[src/rtl/seq_pattern_detector.sv]
// Serial pattern detector: matches the last PAT_W accepted bits against a loadable
// pattern, with overlapping/non-overlapping modes and a saturating match counter.
module seq_pattern_detector #(
  parameter int PAT_W = 4,
  parameter int CNT_W = 8
) (
  input  logic             clk,
  input  logic             rst,
  input  logic             in,
  input  logic             in_valid,
  input  logic [PAT_W-1:0] pattern,
  input  logic             pat_load,
  input  logic             overlap,
  output logic             out,
  output logic [CNT_W-1:0] match_count,
  output logic             count_sat
);
  localparam int FW = $clog2(PAT_W + 1);
  localparam logic [FW-1:0]    FULL = FW'(PAT_W);
  localparam logic [CNT_W-1:0] CMAX = '1;

  logic [PAT_W-1:0] pat_q, pat_d, hist_q, hist_d, nh;
  logic [FW-1:0]    fill_q, fill_d, nf;
  logic [CNT_W-1:0] cnt_q, cnt_d;
  logic             out_q, out_d, sat_q, sat_d, match;

  assign nh    = {hist_q[PAT_W-2:0], in};
  assign nf    = (fill_q == FULL) ? FULL : fill_q + FW'(1);
  assign match = in_valid && (nh == pat_q) && (nf == FULL);

  always_comb begin
    pat_d  = pat_q;
    hist_d = hist_q;
    fill_d = fill_q;
    cnt_d  = cnt_q;
    sat_d  = sat_q;
    out_d  = 1'b0;
    if (pat_load) begin
      // restart: the same-cycle serial bit is dropped
      pat_d  = pattern;
      hist_d = '0;
      fill_d = '0;
      cnt_d  = '0;
      sat_d  = 1'b0;
    end else if (in_valid) begin
      hist_d = nh;
      out_d  = match;
      fill_d = (match && !overlap) ? '0 : nf;
      if (match && (cnt_q != CMAX)) begin
        cnt_d = cnt_q + CNT_W'(1);
        if (cnt_d == CMAX) sat_d = 1'b1;
      end
    end
  end

  always_ff @(posedge clk) begin
    if (rst) begin
      pat_q  <= '0;
      hist_q <= '0;
      fill_q <= '0;
      cnt_q  <= '0;
      sat_q  <= 1'b0;
      out_q  <= 1'b0;
    end else begin
      pat_q  <= pat_d;
      hist_q <= hist_d;
      fill_q <= fill_d;
      cnt_q  <= cnt_d;
      sat_q  <= sat_d;
      out_q  <= out_d;
    end
  end

  assign out         = out_q;
  assign match_count = cnt_q;
  assign count_sat   = sat_q;
endmodule

[config.mk]
export PLATFORM = asap7
export DESIGN_NAME = seq_pattern_detector
export DESIGN_NICKNAME = d
export VERILOG_FILES = /design/src/rtl/seq_pattern_detector.sv
export SDC_FILE = /design/constraint.sdc
export NUM_CORES = 1
export LEC_CHECK = 0
export ABC_AREA = 1
export BUFFER_PORTS_ARGS = -buffer_cell BUFx2_ASAP7_75t_R
export CAP_MARGIN = 20
export CORE_MARGIN = 1
export CORE_UTILIZATION = 25
export CORNER = TC
export CTS_CLUSTER_SIZE = 25
export DETAILED_ROUTE_END_ITERATION = 8
export SLEW_MARGIN = 15
export SYNTH_ARGS = -nofsm -noshare
export SYNTH_HDL_FRONTEND = slang
export SYNTH_SLANG_ARGS = --single-unit
[constraint.sdc]
# times in ps, capacitances in fF
create_clock -name clk -period 335 [get_ports clk]
set_input_delay 67 -clock clk [delete_from_list [all_inputs] [get_ports clk]]
set_output_delay 67 -clock clk [all_outputs]
set_load 10 [all_outputs]
---- After elaboration in Yosys (flattened, before gate mapping) ----
Cells that the tools add are included.
Widths: inputs -> output; s select.
operators by class
  reduce and logical (&&, ||, !) cells .... 9
  muxes and demuxes ....................... 2
  bitwise logic cells ..................... 1
  equal/unequal tests ..................... 5
  add/subtract/negate cells ............... 2
operators by type and width
  kind                 count
  $add 8x1->8 const B  1
  $eq 8x8->1 const B   1
  $ne 8x8->1 const B   1
  $eq 3x3->1 const B   2
  $mux 3               2
  $eq 4x4->1           1
  $logic_and 1x1->1    4
  $add 3x1->3 const B  1
  $reduce_and 3->1     1
  $reduce_or 3->1      1
  $reduce_and 2->1     1
  $reduce_or 2->1      1
  $logic_not 1->1      1
  $not 1->1            1
storage, ports and cells
  input port bits ......................... 10
  bits in registers ....................... 20
  output and inout port bits .............. 10

---- Logic depth before layout (Yosys ltp) ----
Gate-level depths: netlist of the first run.
  depth in word-level cells ............... 6
  mapped depth ............................ 8

---- Worst setup path after synthesis of the first run ----
No wires, ideal clock.
  path type ............................... reg2reg
  start ................................... register cnt_q[4], in the netlist match_count[4]
  end ..................................... register cnt_q[0], in the netlist match_count[0]
  library setup time ...................... 21.6 ps
  period minus slack after synthesis ...... 243.6 ps
  data arrival time ....................... 221.9 ps
  required time ........................... 313.4 ps
  stages on the path, launching flop included .. 7
  path slack .............................. 91.4 ps
  path through ............................ DFFHQNx1 -> INVx2 -> NAND3x1 -> NOR3x1 -> NAND2x2 -> NAND3x1 -> AOI21x1
between the ends
  word-level cells in the longest chain between the ends .. 3
RTL lines
  item                               line  source
  start: declaration                 24    logic [CNT_W-1:0] cnt_q, cnt_d;
  start signal: assignment           68    cnt_q <= cnt_d;
  $ne 8x8->1                         49    if (match && (cnt_q != CMAX)) begin
  $logic_and 1x1->1                  49
  $reduce_and 2->1 (no source line)  -
Every way passes these cells.
A chain may end at the register's enable or synchronous reset.

---- Final worst setup path of the first run ----
  start ................................... register cnt_q[0], in the netlist match_count[0]
  end ..................................... output port match_count[0]
RTL lines
  item              line  source
  end: declaration  15    output logic [CNT_W-1:0] match_count,
No word-level cell between the ends.

==> out/metrics.csv, run 1 <==
metric,value,unit
R2R Setup Slk,88,ps
post-route minimum period,262,ps
first-pass GRT wire length,481,um
Worst-Margin Slew,68.0,ps
Core Region,71.4,um2
YS warnings,1,
Die Area,112,um2
"Seq/Total Area, Yosys",31.6,%
Cells after Synth,131,
Clock transition at path regs,34,ps
crit-path max FO,5,
period utilization,78.3,%
M2 Use GR,7.82,%
1st-iter DRT viols,14,
Clock Skews,3.84,ps
Ant. Diodes,0,
CP required,268,ps
Longest Clk Path Bufs,2,
post-layout util,30.4,%
Post-synth ARST share,0,%
M2 WL,124,um
Ports,20,
PwrDens,5660,nW/um2
total CTS buffers,3,
main combinational cell family by area after synthesis,simple AND/OR/NAND/NOR gates,
Slowest cell on crit path,DFFHQNx1,
Achievable Freq,3810,MHz
post-route ant nets,0,
CP arrival,195,ps
DRC viols,0,
crit path launch type,register,
hold path depth,2,
Max stage delay on crit path,78,ps
WL M4,21,um
r2r endpoint,match_count[5],
status,finished clean,
vias in the first global route,1088,
pre-CTS WS,88.4,ps
number of synthesized register bits,20,
"Primary FF master, synth",DFFHQNx1,
RSZ-0062 raised after global routing,false,
P_leak,16.9,nW
vias,1116,
Layout area overhead,17.8,%
final slew viol count,0,
"Avg Cell Area, Syn",0.141,um2
adder-cell share of the synthesized area,0,%
share of layout cells above drive strength 1,42.1,%
gpl congestion,0.500,
Post-DP HPWL,223,um
Total GRT Usage,3.36,%
Total Power,123,uW
fin cells,214,
critical path class,register to output pin,
simple logic cell fraction of the synthesized area,29.5,%
GRT overflow,0,
Inst Count DP,211,
Yosys top cell area share,31.6,%
Peak VDD IR,1.44,mV
Post-CTS Hold Fix Bufs,0,
Final setup violation count,0,
"area leader, netlist",DFFHQNx1,
Root Driver,BUFx2,
worst skew pair latency,46,ps
Post-Route WL,277,um
commonest cells in the netlist,"DFFHQNx1, INVx1, AOI21x1",
Hold Path End,fill_q[0],
routed len/inst,1.29,um
setup bufs post-CTS,0,
H-tree Lvls,1,
largest cells by area after synthesis,"DFFHQNx1, NAND3x1, AOI21x1",
PostCTS Resize Cnt,0,
top-count cell post-synth,DFFHQNx1,
CP cell instances,INVx1 -> BUFx2,
nets,164,
Max-Cap Viols,0,
Fin Hold WS,38.8,ps
global routing usage on M4,1.74,%
final hold violations,0,
DRT Pass-1 Iters,2,
Rows,31,
Die W,10.6,um
M3 Usage GRT,6.08,%
largest net degree at the start of global routing,11,
CTS sink cnt,20,
syn nets,141,
cell area after synthesis,18.5,um2
WL M3,127,um
Avg Vias per Cell,5.21,
GRT busiest layer,M2,
R2R depth,6,
Setup TNS,0,ps
CTS tree,done,
initial core utilization,25.8,%
die height,10.6,um
Area after DPL,21.5,um2
Crit. End Element,output pin,
hold wc startpoint,in_valid,
complex-gate fraction of the synthesized area,21.8,%
worst rel slew slack,78.7,%
fin worst setup slack,72.7,ps
xor and xnor area share after synthesis,10.6,%
Port-buffer cells,19,
fin area,21.7,um2
Cell variety after synth,22,
Hold Path Class,primary input to register,
R2R Path Start,fill_q[0],
[layer usage]
metal	part of all wire [%]	up-vias
M5	1.8	0
M1	-	462
M3	46	40
M2	45	607
M4	7.6	7
M6	0	0
M7	0	-
[power breakdown]
| group | internal, mW | switching (mW) | leakage (nW) |
|---|---|---|---|
| Sequential | 0.0720 | 0.00222 | 4.43 |
| Clock | 0.00939 | 0.0209 | 0.205 |
| Combinational | 0.00817 | 0.0103 | 12.3 |
[registers in the layout, indices dropped and copies added (netlist names)]
| name | flops |
|---|---|
| out | 1 |
| count_sat | 1 |
| pat_q | 4 |
| match_count | 8 |
| hist_q | 3 |
| fill_q | 3 |
[layout make-up]
type | count | area [um2]
clock buffer | 3 | 0.219
timing repair buffer | 20 | 1.47
inverter | 21 | 0.991
tap | 62 | 1.81
sequential | 20 | 5.83
fill | 327 | 49.7
multi-input combinational | 88 | 11.4
[worst max path at each step]
stage / from / cells past startpoint / slack (ps) / end
4_1_cts: match_count[0] / 2 / 70 / match_count[0]
6_report: match_count[0] / 2 / 73 / match_count[0]
3_5_place_dp: in_valid / 7 / 88 / fill_q[2]
3_3_place_gp: in_valid / 7 / 89 / fill_q[2]
2_1_floorplan: match_count[4] / 6 / 91 / match_count[0]
5_1_grt: match_count[0] / 2 / 64 / match_count[0]
[cell usage in the layout, fill, tap and decap left out, types with 7 or more instances in the layout]
cell type and n:
NOR2x1 7, DFFHQNx1 20, AOI21x1 12, OAI21x1 9
NAND3x1 9, OA21x2 8, INVx1 16, BUFx2 22
NAND2x1 9
[critical path: cells and delay by family, from the launching register on]
family | cells | cell delay (ps)
flip-flops | 1 | 78
buffers and inverters | 2 | 70
[logic make-up (layout without fill, tap and decap cells)]
kind of cell,Yosys count,count (layout)
AND/OR/NAND/NOR,40,40
AO/OA/AOI/OAI,36,36
XOR/XNOR,12,12
flip-flops,20,20
buffers and inverters,23,44
(Power assumes the default switching activity.)
==> run 2: changes to the inputs <==
clock period = 260 ps   (was 335 ps; I/O delays follow)
==> out/metrics.csv, run 2 (same netlist as run 1, synthesis figures left out) <==
metric,value,unit,change
M2 WL,128,um,was 124 um
post-route minimum period,250,ps,
Peak VDD IR,2.64,mV,was 1.44 mV
Layout area overhead,19.8,%,was 17.8%
vias in the first global route,1084,,was 1088
share of layout cells above drive strength 1,43.6,%,was 42.1%
post-route ant nets,0,,unchanged
Total GRT Usage,3.49,%,was 3.36%
vias,1118,,was 1116
initial core utilization,25.8,%,unchanged
first-pass GRT wire length,496,um,was 481 um
Rows,31,,unchanged
worst skew pair latency,48,ps,was 46 ps
Post-DP HPWL,229,um,was 223 um
DRC viols,0,,unchanged
CTS tree,done,,unchanged
period utilization,96.2,%,
WL M3,127,um,unchanged
"commonest non-fill, non-tap cell in the layout",BUFx2,,unchanged
Setup TNS,0,ps,unchanged
max reg flops,8,,unchanged
Port-buffer cells,19,,unchanged
crit path launch type,register,,unchanged
Die Area,112,um2,unchanged
worst rel slew slack,78.6,%,was 78.7%
P_leak,17.6,nW,was 16.9 nW
Total Power,168,uW,was 123 uW
1st-iter DRT viols,12,,was 14
Switch Pwr,45.9,uW,was 33.3 uW
Avg Vias per Cell,5.13,,was 5.21
internal power component,122,uW,was 89.6 uW
final slew viol count,0,,unchanged
routed len/inst,1.33,um,was 1.29 um
Fin Hold WS,19.3,ps,was 38.8 ps
PostCTS Resize Cnt,0,,unchanged
Longest Clk Path Bufs,2,,unchanged
Worst-Margin Slew,68.6,ps,was 68.0 ps
die height,10.6,um,unchanged
Clk pwr share,28.9,%,was 24.6%
Ant. Diodes,0,,unchanged
largest net degree at the start of global routing,12,,was 11
Ports,20,,unchanged
Sw Share,27.2,%,was 27.1%
top routing layer in use,M5,,unchanged
"commonest cells after routing, fill and taps aside","BUFx2, DFFHQNx1, INVx1, AOI21x1",,unchanged
Gate power share,14.3,%,was 15.0%
gpl congestion,0.489,,was 0.500
Core Region,71.4,um2,unchanged
CTS sink cnt,20,,unchanged
Post-Route WL,289,um,was 277 um
Inst Count DP,213,,was 211
Hold Path Class,primary input to register,,unchanged
Die W,10.6,um,unchanged
fin cells,218,,was 214
sequential share of power,56.8,%,was 60.4%
nets,167,,was 164
Crit. End Element,output pin,,unchanged
PwrDens,7610,nW/um2,was 5660 nW/um2
Root Driver,BUFx2,,unchanged
H-tree Lvls,1,,unchanged
Final setup violation count,0,,unchanged
crit-path max FO,5,,unchanged
GRT overflow,0,,unchanged
final hold violations,0,,unchanged
critical path class,register to output pin,,unchanged
Achievable Freq,4000,MHz,
WL M4,25,um,was 21 um
status,finished clean,,unchanged
Post-CTS Hold Fix Bufs,0,,unchanged
CP required,208,ps,was 268 ps
CP arrival,198,ps,was 195 ps
RSZ-0062 raised after global routing,false,,unchanged
total CTS buffers,3,,unchanged
Max-Cap Viols,0,,unchanged
DRT Pass-1 Iters,2,,unchanged
Clock Skews,5.39,ps,was 3.84 ps
Clock transition at path regs,39,ps,was 34 ps
-- run 2: cell count changes in the layout (fill, tap and decap cells not counted) --
| cell | previous run | this run |
|---|---|---|
| BUFx4f | 0 | 1 |
| BUFx3 | 1 | 4 |
-- run 2: repair_timing --
item                                    4_1_cts  5_1_grt
endpoints found under the setup margin        0        1
setup buffers                                 0        1
hold endpoints to repair                      0        0
-- run 2: stage by stage --
step	instance area (um2)	worst slack (ps)	utilization, %
4_1_cts	22.0	3.00	30.8
3_3_place_gp	21.7	19.0	30.4
5_1_grt	22.1	3.64	31.0
3_5_place_dp	21.7	15.3	30.4
2_1_floorplan	18.5	16.4	-
6_report	22.1	9.84	31.0
-- run 2: path summary, 6_finish.rpt --
kind                                startpoint              to  slack [ps]  cells after the start
worst min register to register       count_sat       count_sat          53                      1
worst max register to register       fill_q[0]  match_count[6]          17                      6
worst max-delay path            match_count[5]  match_count[5]          10                      2
worst min-delay path                   overlap       fill_q[2]          19                      2
-- run 2: cell type report --
| cell class | instances | area, um2 |
|---|---|---|
| fill | 334 | 49.3 |
| multi-input combinational | 88 | 11.4 |
| sequential | 20 | 5.83 |
| tap | 62 | 1.81 |
| timing repair buffer | 23 | 1.74 |
| inverter | 21 | 0.991 |
| clock buffer | 4 | 0.335 |
-- run 2: power by group through the flow --
stage | clock [mW] | combinational, mW | sequential, mW
floorplan | 0 | 0.0201 | 0.0994
global placement | 0 | 0.0241 | 0.0998
detailed placement | 0 | 0.0243 | 0.0997
CTS | 0.0497 | 0.0243 | 0.0956
global route | 0.0520 | 0.0254 | 0.0958
finish | 0.0487 | 0.0240 | 0.0956
-- run 2: worst max-delay path, cell delays in order (launching register included) --
cell and delay [ps]:
DFFHQNx1 73, INVx2 30, BUFx2 45
-- run 2: routing by layer --
metal / track usage (%) / vias up
M1: - / 470
M2: 8.05 / 608
M3: 6.00 / 33
M4: 2.10 / 7
M5: 1.06 / 0
M6: 0 / 0
M7: 0 / -
